$ cat src/rtl/bid_collector.sv
// Sequential front end for the auction block: collects one bid per bidder over a
// valid/ready port, then presents the packed bid bus until the consumer acknowledges.
module bid_collector #(
    parameter int N = 3,
    parameter int W = 3
) (
    input  logic                  clk,
    input  logic                  rst_n,
    input  logic                  in_valid,
    output logic                  in_ready,
    input  logic [N-1:0]          in_id,
    input  logic [W-1:0]          in_bid,
    input  logic                  close,
    output logic [(2**N)*W-1:0]   bid,
    output logic                  bid_valid,
    input  logic                  bid_ack,
    output logic [2**N-1:0]       received,
    output logic                  dup_err
);

    localparam int S = 2**N;

    // Handshake: a bid transfers on a rising edge where in_valid && in_ready.
    // in_ready is a pure function of state and never looks at in_valid.
    typedef enum logic {
        COLLECT = 1'b0,
        PRESENT = 1'b1
    } state_t;

    state_t             state_q, state_d;
    logic [S*W-1:0]     bid_q, bid_d;
    logic [S-1:0]       received_q, received_d;
    logic               dup_err_q, dup_err_d;
    logic               in_ready_q, in_ready_d;
    logic               bid_valid_q, bid_valid_d;

    always_comb begin
        state_d    = state_q;
        bid_d      = bid_q;
        received_d = received_q;
        dup_err_d  = 1'b0;

        case (state_q)
            COLLECT: begin
                if (in_valid) begin
                    if (received_q[in_id]) begin
                        dup_err_d = 1'b1;
                    end else begin
                        bid_d[int'(in_id)*W +: W] = in_bid;
                        received_d[in_id]         = 1'b1;
                    end
                end
                // received_d is only all-ones when this edge's bid filled the last slot
                if (close || (&received_d)) begin
                    state_d = PRESENT;
                end
            end
            PRESENT: begin
                if (bid_ack) begin
                    state_d    = COLLECT;
                    bid_d      = '0;
                    received_d = '0;
                end
            end
            default: begin
                state_d = COLLECT;
            end
        endcase

        in_ready_d  = (state_d == COLLECT);
        bid_valid_d = (state_d == PRESENT);
    end

    always_ff @(posedge clk or negedge rst_n) begin
        if (!rst_n) begin
            state_q     <= COLLECT;
            bid_q       <= '0;
            received_q  <= '0;
            dup_err_q   <= 1'b0;
            in_ready_q  <= 1'b1;
            bid_valid_q <= 1'b0;
        end else begin
            state_q     <= state_d;
            bid_q       <= bid_d;
            received_q  <= received_d;
            dup_err_q   <= dup_err_d;
            in_ready_q  <= in_ready_d;
            bid_valid_q <= bid_valid_d;
        end
    end

    assign bid       = bid_q;
    assign received  = received_q;
    assign dup_err   = dup_err_q;
    assign in_ready  = in_ready_q;
    assign bid_valid = bid_valid_q;

endmodule

$ cat config.mk
export PLATFORM = ihp-sg13g2
export DESIGN_NAME = bid_collector
export DESIGN_NICKNAME = d
export VERILOG_FILES = /design/src/rtl/bid_collector.sv
export SDC_FILE = /design/constraint.sdc
export NUM_CORES = 1
export LEC_CHECK = 0
export BUFFER_PORTS_ARGS = -buffer_cell sg13g2_buf_2
export CORE_UTILIZATION = 55
export DETAILED_ROUTE_END_ITERATION = 7
export PLACE_DENSITY = 0.89
export SYNTH_ARGS = -nofsm -noshare
export SYNTH_HDL_FRONTEND = slang
export SYNTH_SLANG_ARGS = --single-unit
$ cat constraint.sdc
create_clock -name clk -period 1.3 [get_ports clk]
set_input_delay 0.13 -clock clk [delete_from_list [all_inputs] [get_ports clk]]
set_output_delay 0.13 -clock clk [all_outputs]
set_load 0.02 [all_outputs]
==> key figures, run 1 <==
Status
  • Status: completed

Pwr
  • Comb power frac: 0.246
  • Psw: 0.772 mW
  • Switching share of power: 0.243
  • Post-route total power: 3.18 mW
  • Leak: 140 nW
  • Int Power: 2.41 mW
  • PD cells: 772 nW/um2
  • VDD IR max: 3.84 mV
  • Reg power frac: 0.596
  • Clk network pwr share: 0.158

Place
  • Place WS: 0.00884 ns
  • Placed Instances: 263
  • GPL Wtd Cong: 0.500
  • Post-DP HPWL: 5080 um
  • PortBufs: 45
  • Area after DPL: 3950 um2

Timing
  • Final setup margin: 0.0875 ns
  • Final Max Slew Viols: 0
  • Tmin final: 1.21 ns
  • Finish-stage setup viols: 0
  • Max-fanout violation count: 0
  • Worst-margin pin slew: 0.315 ns
  • Worst Skew: 0.00346 ns
  • Slew Limit Headroom: 0.875
  • Final period util: 0.933
  • Setup TNS: 0 ns
  • Final hold vios: 0
  • Fmax: 825 MHz
  • RSZ-0062 raised after global routing: false
  • Worst hold slack: 0.124 ns

Logic synthesis
  • FF+latch count, synth: 35
  • Yosys warnings: 1
  • Net Count, Synth: 217
  • Post-synthesis sequential area ratio: 0.486
  • Syn Inst Count: 206
  • Cell variety after synth: 24
  • Cell Area, Synth: 3530 um2
  • Mean area per synthesized cell: 17.1 um2

Floorplanning
  • Die width: 115 um
  • Die Y: 115 um
  • Row Count: 20
  • Tap cell count: 0
  • Ports: 46
  • Initial core utilization: 0.586
  • Core area: 6020 um2
  • Die area: 13,200 um2

Critical path
  • R2R setup slack: 0.09 ns
  • Register-to-Register Path Depth: 6
  • Critical Path RT: 1.40 ns
  • Crit Path Class: reg -> reg
  • Critical path startpoint category: flop
  • WP data arrival: 1.31 ns
  • Setup crit end kind: flop
  • CP Max Fanout: 5

Run
  • Max cap viols: 0

Route
  • Vias: 1,616
  • Antenna viol nets, final: 0
  • Drt pass-1 iters: 7
  • Vias per cell: 5.81
  • DR WL/cell: 23.0 um
  • Remaining DRCs: 0
  • Detailed Route Iter0 Violations: 138
  • Routed wire length: 6400 um

Clock network
  • Worst skew pair latency: 0.21 ns
  • Clock buffer depth: 2
  • CTS Sinks: 35
  • CTS root buf: buf_4
  • Cts bufs inserted: 9
  • Clock Pin Slew Worst Setup and Hold Paths: 0.04 ns
  • Htree depth: 3
  • CTS tree: built

Global routing
  • Grt ovf: 0
  • Pin count of the biggest net entering global routing: 9
  • First-pass GRT wire length: 10,500 um
  • Initial antenna violation count: 0
  • Vias in the first global route: 1,737
  • Overall Global Routing Usage: 0.0712

Finish
  • Final non-filler cell total: 278
  • Final Cell Area: 4120 um2
  • Area Growth Syn to Fin: 16.8%
  • Share of cells above drive strength 1: 0.230
  • Final core utilization: 0.684
  • Antenna diodes: 0
  • Commonest non-fill, non-tap cells in the layout: 50 x buf_2, 33 x dfrbpq_1, 24 x inv_1
  • Total Nets Final: 286
  • Commonest non-fill, non-tap cell in the layout: buf_2

Worst hold path
  • Hold path depth: 2
  • Hold Path Class: in -> reg
layout make-up:
class	count	area (um2)
clock buffer	9	131
inverter	19	103
timing repair buffer	68	584
sequential	35	1720
fill	302	1900
multi-input combinational	142	1560
clock inverter	5	27.2
state kept, by name, summed over array words and instances, names as in the netlist:
name and count:
in_ready 1, bid_valid 1, bid 24, received 8
dup_err 1
metal layers:
metal   part of all wire  wire length, um  track usage  up-vias
Metal5           0.00094                6            0        -
Metal4             0.026              167            0        2
Metal3              0.45             2870        0.108       34
Metal2              0.52             3350        0.186      719
Metal1                 -                -            -      861
final timing paths:
path | startpoint | end
max | received[7]$_DFFE_PN0P_ | bid[21]$_DFFE_PN0P_
min | bid_ack | bid_valid$_DFF_PN0_
max reg2reg | received[7]$_DFFE_PN0P_ | bid[21]$_DFFE_PN0P_
min reg2reg | received[3]$_DFFE_PN0P_ | received[3]$_DFFE_PN0P_
max in group asynchronous | rst_n | received[5]$_DFFE_PN0P_
min in group asynchronous | rst_n | received[6]$_DFFE_PN0P_
power groups by stage:
stage	combinational, mW	sequential (mW)	clock [mW]
floorplan	0.371	2.03	0
global placement	0.775	1.90	0
detailed placement	0.792	1.91	0
CTS	0.794	1.89	0.516
global route	0.872	1.92	0.565
finish	0.783	1.89	0.503
synthesized netlist by cell type:
master | instances | share of area
dfrbpq_1 | 35 | 0.49
and2_1 | 22 | 0.057
inv_1 | 19 | 0.029
nor2_1 | 18 | 0.037
and3_1 | 17 | 0.061
nor3_1 | 15 | 0.039
mux2_1 | 14 | 0.072
or3_1 | 13 | 0.047
nor2b_1 | 10 | 0.026
o21ai_1 | 10 | 0.026
a22oi_1 | 5 | 0.015
buf_1 | 5 | 0.010
nand2b_1 | 5 | 0.013
a21o_1 | 4 | 0.014
nand2_1 | 3 | 0.0062
a21oi_1 | 2 | 0.0051
buf_8 | 2 | 0.013
buf_16 | 1 | 0.013
buf_2 | 1 | 0.0026
buf_4 | 1 | 0.0041
mux2_2 | 1 | 0.0057
mux4_1 | 1 | 0.011
nor2_2 | 1 | 0.0031
or4_1 | 1 | 0.0041
critical path, cell delays in order, from the launching register on:
cell and delay, ns:
dfrbpq_1 0.22, mux2_1 0.13, mux4_1 0.20, buf_1 0.08
nor2_2 0.08, and3_1 0.19, mux2_1 0.18
cell families after synthesis:
| family | share of synthesized area |
|---|---|
| simple gates | 0.292 |
| flops | 0.486 |
| buf+inv | 0.0725 |
| compound gates | 0.0606 |
| mux | 0.0885 |
repair_timing:
| item | CTS | global route |
|---|---|---|
| resized for setup | 0 | 3 |
| hold buffers | 0 | 0 |
| setup buffers | 0 | 1 |
| endpoints found under the setup margin | 0 | 8 |
(Power assumes the default switching activity.)
==> run 2: changes to the inputs <==
Settings changed: CORE_UTILIZATION 55 to 59, PLACE_DENSITY 0.89 to 0.94.
Clock period 1.3 ns to 1.5 ns, I/O delays scaled along.
==> run 2 against run 1 <==
  * First-iteration DRC count fell by 20%
  * Final area fell by 1.1%
  * Clock-buffer cell count did not move
  * Non-clock buffer count fell by 5
  * Largest power group unchanged
==> key figures, run 2 (synthesis gave the netlist of run 1 again) <==
Floorplanning
  • Core area: 5810 um2 (was 6020 um2)
  • Row Count: 20 (unchanged)
  • Die Y: 112 um (was 115 um)
  • Die width: 112 um (was 115 um)
  • Ports: 46 (unchanged)
  • Initial core utilization: 0.608 (was 0.586)
  • Die area: 12,600 um2 (was 13,200 um2)
  • Tap cell count: 0 (unchanged)

Finish
  • Max reg flops: 24 (unchanged)
  • Final core utilization: 0.702 (was 0.684)
  • Fillers: 281 (was 302)
  • Commonest non-fill, non-tap cell in the layout: buf_2 (unchanged)
  • Total Nets Final: 281 (was 286)
  • Sequential cell area: 1710 um2 (was 1720 um2)
  • Footprint of the multi-input gates: 1560 um2 (unchanged)
  • Share of cells above drive strength 1: 0.209 (was 0.230)
  • Commonest non-fill, non-tap cells in the layout: 46 x buf_2, 35 x dfrbpq_1, 24 x inv_1 (was 50 x buf_2, 33 x dfrbpq_1, 24 x inv_1)
  • Antenna diodes: 0 (unchanged)
  • Area Growth Syn to Fin: 15.5% (was 16.8%)

Pwr
  • PD cells: 678 nW/um2 (was 772 nW/um2)
  • Leak: 130 nW (was 140 nW)
  • Post-route total power: 2.76 mW (was 3.18 mW)
  • VDD IR max: 10.4 mV (was 3.84 mV)

Timing
  • RSZ-0062 raised after global routing: false (unchanged)
  • Setup TNS: 0 ns (unchanged)
  • Fmax: 755 MHz (was 825 MHz)
  • Final period util: 0.884 (was 0.933)
  • Worst Skew: 0.00671 ns (was 0.00346 ns)
  • Tmin final: 1.33 ns (was 1.21 ns)
  • Final hold vios: 0 (unchanged)
  • Worst-margin pin slew: 0.327 ns (was 0.315 ns)
  • Final Max Slew Viols: 0 (unchanged)
  • Finish-stage setup viols: 0 (unchanged)
  • Max-fanout violation count: 0 (unchanged)
  • Slew Limit Headroom: 0.870 (was 0.875)

Worst hold path
  • Hold Path Class: in -> reg (unchanged)
  • Hold Crit Start: bid_ack (unchanged)

Run
  • Max cap viols: 0 (unchanged)

Global routing
  • Initial antenna violation count: 0 (unchanged)
  • Pin count of the biggest net entering global routing: 9 (unchanged)
  • Overall Global Routing Usage: 0.0768 (was 0.0712)
  • Vias in the first global route: 1,636 (was 1,737)
  • First-pass GRT wire length: 10,500 um (about the same)
  • Grt ovf: 0 (unchanged)

Route
  • Antenna viol nets, final: 0 (unchanged)
  • Detailed Route Iter0 Violations: 111 (was 138)
  • Remaining DRCs: 0 (unchanged)
  • Vias per cell: 5.91 (was 5.81)
  • Vias: 1,613 (was 1,616)
  • Drt pass-1 iters: 4 (was 7)
  • DR WL/cell: 24.0 um (was 23.0 um)
  • Routed wire length: 6550 um (was 6400 um)

Critical path
  • Delay-heaviest family, CP: multiplexers (unchanged)
  • Critical Path RT: 1.60 ns (was 1.40 ns)
  • Critical path startpoint category: flop (unchanged)
  • CP Max Fanout: 6 (was 5)
  • Crit Path Class: reg -> reg (unchanged)
  • Worst r2r src: received[1]$_DFFE_PN0P_ (was received[7]$_DFFE_PN0P_)
  • CP cell instances: mux2_2 > mux4_1 > o21ai_1 > buf_1 > buf_1 > nor2_1 > or3_1 (was mux2_1 > mux4_1 > buf_1 > nor2_2 > and3_1 > mux2_1)
  • Crit path launch: received[1]$_DFFE_PN0P_ (was received[7]$_DFFE_PN0P_)
  • Crit path buf inv count: 2 (was 1)
  • CP peak stage delay: 0.22 ns (about the same)
  • Crit path top cell by count: buf_1 (was mux2_1)
  • Setup crit end kind: flop (unchanged)
  • WP data arrival: 1.43 ns (was 1.31 ns)
  • Crit-path slowest cell: dfrbpq_1 (unchanged)

Status
  • Status: completed (unchanged)

Clock network
  • CTS resizes: 0 (unchanged)
  • CTS root buf: buf_4 (unchanged)
  • Post-CTS setup buffers: 0 (unchanged)
  • Clock buffer depth: 2 (unchanged)
  • Clock Pin Slew Worst Setup and Hold Paths: 0.04 ns (about the same)
  • CTS Sinks: 35 (unchanged)
  • Htree depth: 3 (unchanged)
  • CTS tree: built (unchanged)
  • Cts bufs inserted: 9 (unchanged)
  • Cts hold-fix bufs: 0 (unchanged)
  • Worst skew pair latency: 0.22 ns (was 0.21 ns)

Place
  • Post-DP HPWL: 5210 um (was 5080 um)
  • PortBufs: 45 (unchanged)
  • GPL Wtd Cong: 0.496 (was 0.500)
run 2: final cells by class:
cell class              instances  share of cell area
clock inverters                 5             0.00668
flip-flops and latches         35               0.421
inverters                      19              0.0254
repair buffers                 63               0.133
clock buffers                   9              0.0321
multi-input cells             142               0.382
run 2: stage by stage:
step	hold slack [ns]	std cells	worst slack (ns)	cell area (um2)
2_1_floorplan	0.247	206	0.319	3530
6_report	0.127	273	0.175	4070
3_5_place_dp	0.339	259	0.140	3920
5_1_grt	0.119	273	0.0534	4070
4_1_cts	0.120	273	0.204	4070
3_3_place_gp	0.328	259	0.171	3920
run 2: final timing paths:
path	slack (ns)	cells past startpoint	end
setup / recovery	0.17	7	bid[10]$_DFFE_PN0P_
hold / removal	0.13	2	bid_valid$_DFF_PN0_
setup reg to reg	0.17	7	bid[10]$_DFFE_PN0P_
hold reg to reg	0.35	2	received[3]$_DFFE_PN0P_
max in group asynchronous	0.93	3	bid[22]$_DFFE_PN0P_
min in group asynchronous	0.17	1	in_ready$_DFF_PN1_
run 2: power breakdown:
group	internal (mW)	switching (mW)
clock network	0.229	0.217
registers	1.56	0.0835
logic	0.289	0.388
total	2.08	0.688
run 2: metal layers:
metal	global-route usage	part of all wire	wire length [um]
Metal5	0	0	0
Metal4	0	0.023	148
Metal3	0.109	0.44	2860
Metal2	0.212	0.54	3540
==> run 3: changes to the inputs <==
Settings changed: GPL_TIMING_DRIVEN from default to 0, SETUP_SLACK_MARGIN from default to 0.02.
==> run 3 against run 2 <==
  * Sequential share of layout area down 1.3 points
  * Final cell count up 2.2%
  * Clock-buffer cell count unchanged
  * Combinational power up 5.9%
  * Register-to-register slack worse by 0.03 ns
  * Global-route usage up 0.45 points
  * Critical path depth up 4
  * Non-clock buffer count up 6
  * Via count up 3.4%
  * Critical path type is now in -> reg
  * Critical endpoint unchanged
==> key figures, run 3 (synthesis gave the netlist of run 1 again) <==
Global routing
  • Pin count of the biggest net entering global routing: 9 (unchanged)
  • Metal4 Track Usage GR: 0 (unchanged)
  • First-pass GRT wire length: 11,300 um (was 10,500 um)
  • Vias in the first global route: 1,791 (was 1,636)
  • GRT Metal3 Usage: 0.131 (was 0.109)
  • Grt ovf: 0 (unchanged)
  • Initial antenna violation count: 0 (unchanged)
  • Metal2 Track Usage GR: 0.202 (was 0.212)
  • Overall Global Routing Usage: 0.0813 (was 0.0768)
  • Grt peak-use layer: Metal2 (unchanged)

Clock network
  • CTS tree: built (unchanged)
  • Cts hold-fix bufs: 0 (unchanged)
  • CTS Sinks: 35 (unchanged)
  • Worst skew pair latency: 0.22 ns (about the same)
  • Clock buffer depth: 2 (unchanged)
  • Htree depth: 3 (unchanged)
  • CTS root buf: buf_4 (unchanged)
  • Cts bufs inserted: 9 (unchanged)
  • Clock Pin Slew Worst Setup and Hold Paths: 0.04 ns (about the same)

Finish
  • Area Growth Syn to Fin: 19.1% (was 15.5%)
  • Fillers: 269 (was 281)
  • Final Cell Area: 4200 um2 (was 4070 um2)
  • Total Nets Final: 287 (was 281)
  • Commonest non-fill, non-tap cell in the layout: buf_2 (unchanged)
  • Share of cells above drive strength 1: 0.229 (was 0.209)
  • Max reg flops: 24 (unchanged)
  • Antenna diodes: 0 (unchanged)
  • Commonest non-fill, non-tap cells in the layout: 49 x buf_2, 35 x dfrbpq_1, 24 x inv_1 (was 46 x buf_2, 35 x dfrbpq_1, 24 x inv_1)

Status
  • Status: completed (unchanged)

Route
  • Vias: 1,668 (was 1,613)
  • Antenna viol nets, final: 0 (unchanged)
  • Detailed Route Iter0 Violations: 69 (was 111)
  • Remaining DRCs: 0 (unchanged)
  • DR WL/cell: 24.9 um (was 24.0 um)
  • Vias per cell: 5.98 (was 5.91)
  • Routed wire length: 6940 um (was 6550 um)
  • Drt pass-1 iters: 4 (unchanged)

Timing
  • Final period util: 0.926 (was 0.884)
  • Setup TNS: 0 ns (unchanged)
  • Max-fanout violation count: 0 (unchanged)
  • Final Max Slew Viols: 0 (unchanged)
  • Slew Limit Headroom: 0.858 (was 0.870)
  • Final hold vios: 0 (unchanged)
  • Fmax: 720 MHz (was 755 MHz)
  • Worst Skew: 0.00376 ns (was 0.00671 ns)
  • Tmin final: 1.39 ns (was 1.33 ns)
  • Finish-stage setup viols: 0 (unchanged)
  • Worst-margin pin slew: 0.355 ns (was 0.327 ns)
  • Final setup margin: 0.112 ns (was 0.175 ns)
  • RSZ-0062 raised after global routing: false (unchanged)

Critical path
  • Register-to-Register Path Depth: 8 (was 7)
  • R2R setup slack: 0.14 ns (was 0.17 ns)
  • Crit Path Class: in -> reg (was reg -> reg)
  • CP cell instances: buf_2 > buf_16 > buf_2 > mux2_1 > mux4_1 > o21ai_1 > buf_4 > buf_8 > buf_2 > and3_1 > or3_1 (was mux2_2 > mux4_1 > o21ai_1 > buf_1 > buf_1 > nor2_1 > or3_1)
  • Critical path startpoint category: input pin (was flop)
  • Crit path launch: in_id[1] (was received[1]$_DFFE_PN0P_)
  • Crit path top cell by count: buf_2 (was buf_1)
  • RR Endpoint: bid[10]$_DFFE_PN0P_ (unchanged)
  • CP Max Fanout: 8 (was 6)
  • Crit path buf inv count: 6 (was 2)
  • Delay-heaviest family, CP: buffers and inverters (was multiplexers)
  • WP data arrival: 1.49 ns (was 1.43 ns)
  • Setup crit end kind: flop (unchanged)
  • CP peak stage delay: 0.23 ns (was 0.22 ns)
  • Worst r2r src: received[3]$_DFFE_PN0P_ (was received[1]$_DFFE_PN0P_)
  • Crit-path slowest cell: mux4_1 (was dfrbpq_1)
  • Critical Path RT: 1.60 ns (about the same)

Pwr
  • PD cells: 667 nW/um2 (was 678 nW/um2)
  • Leak: 127 nW (was 130 nW)
  • VDD IR max: 8.68 mV (was 10.4 mV)
  • Post-route total power: 2.80 mW (was 2.76 mW)

Floorplanning
  • Row Count: 20 (unchanged)
  • Core area: 5810 um2 (unchanged)
  • Die area: 12,600 um2 (unchanged)
  • Tap cell count: 0 (unchanged)
  • Die width: 112 um (unchanged)
  • Ports: 46 (unchanged)
  • Initial core utilization: 0.608 (unchanged)
  • Die Y: 112 um (unchanged)

Place
  • Area after DPL: 4040 um2 (was 3920 um2)
  • GPL Wtd Cong: 0.500 (was 0.496)
  • Post-DP HPWL: 5500 um (was 5210 um)
  • PortBufs: 45 (unchanged)
  • Place WS: -0.206 ns (was 0.140 ns)

Worst hold path
  • Hold Path Class: in -> reg (unchanged)
  • Hold path depth: 2 (unchanged)
  • Min-Delay Endpoint: bid[14]$_DFFE_PN0P_ (was bid_valid$_DFF_PN0_)
  • Hold Crit Start: in_bid[2] (was bid_ack)

Run
  • Max cap viols: 0 (unchanged)
## run 3: cell count changes in the layout (fill, tap and decap cells not counted), sizes merged
cell | previous run | this run
buf | 72 | 78
## run 3: per-layer routing
metal	vias to the layer above	wire length, um
Metal1	865	-
Metal2	769	3610
Metal3	34	3160
Metal4	0	167
Metal5	-	0
## run 3: final cells by class
cell class / instances / area [um2] / share of cell area
Clock inverter: 5 / 27.2 / 0.00648
Multi-Input combinational cell: 142 / 1560 / 0.371
Clock buffer: 9 / 131 / 0.0311
Timing Repair Buffer: 59 / 515 / 0.123
Inverter: 19 / 103 / 0.0246
Buffer: 10 / 152 / 0.0363
Sequential cell: 35 / 1710 / 0.408
## run 3: worst max-delay path by stage
| stage | endpoint | slack [ns] | depth (start not counted) |
|---|---|---|---|
| 6_report | bid[10]$_DFFE_PN0P_ | 0.11 | 11 |
| 5_1_grt | bid[10]$_DFFE_PN0P_ | 0.03 | 8 |
| 4_1_cts | bid[10]$_DFFE_PN0P_ | 0.02 | 11 |
| 3_5_place_dp | bid[10]$_DFFE_PN0P_ | -0.21 | 11 |
| 3_3_place_gp | bid[3]$_DFFE_PN0P_ | 0.18 | 9 |
| 2_1_floorplan | bid[0]$_DFFE_PN0P_ | 0.32 | 7 |
## run 3: per-stage QoR
stage	std cells	util	hold slack, ns
after floorplan	206	-	0.247
after global placement	251	0.678	0.316
after detailed placement	265	0.695	0.326
after CTS	279	0.723	0.127
after global routing	279	0.723	0.119
final	279	0.723	0.135
## run 3: what timing repair did
action                                  in CTS  in global routing
setup buffers                                0                  0
gates resized for setup                      0                  3
endpoints found under the hold margin        0                  0
endpoints found under the setup margin       0                 11
## run 3: worst reg2reg max path, stage by stage, from the launching register on
cell      delay (ns)
dfrbpq_1        0.21
mux2_2          0.15
mux4_1          0.23
o21ai_1         0.11
buf_4           0.14
buf_8           0.08
buf_2           0.11
and3_1          0.13
or3_1           0.08
## run 3: where the power goes
| part | internal (mW) | switching (mW) | total (mW) |
|---|---|---|---|
| Clock | 0.229 | 0.219 | 0.448 |
| Sequential | 1.56 | 0.0784 | 1.63 |
| Combinational | 0.317 | 0.400 | 0.717 |
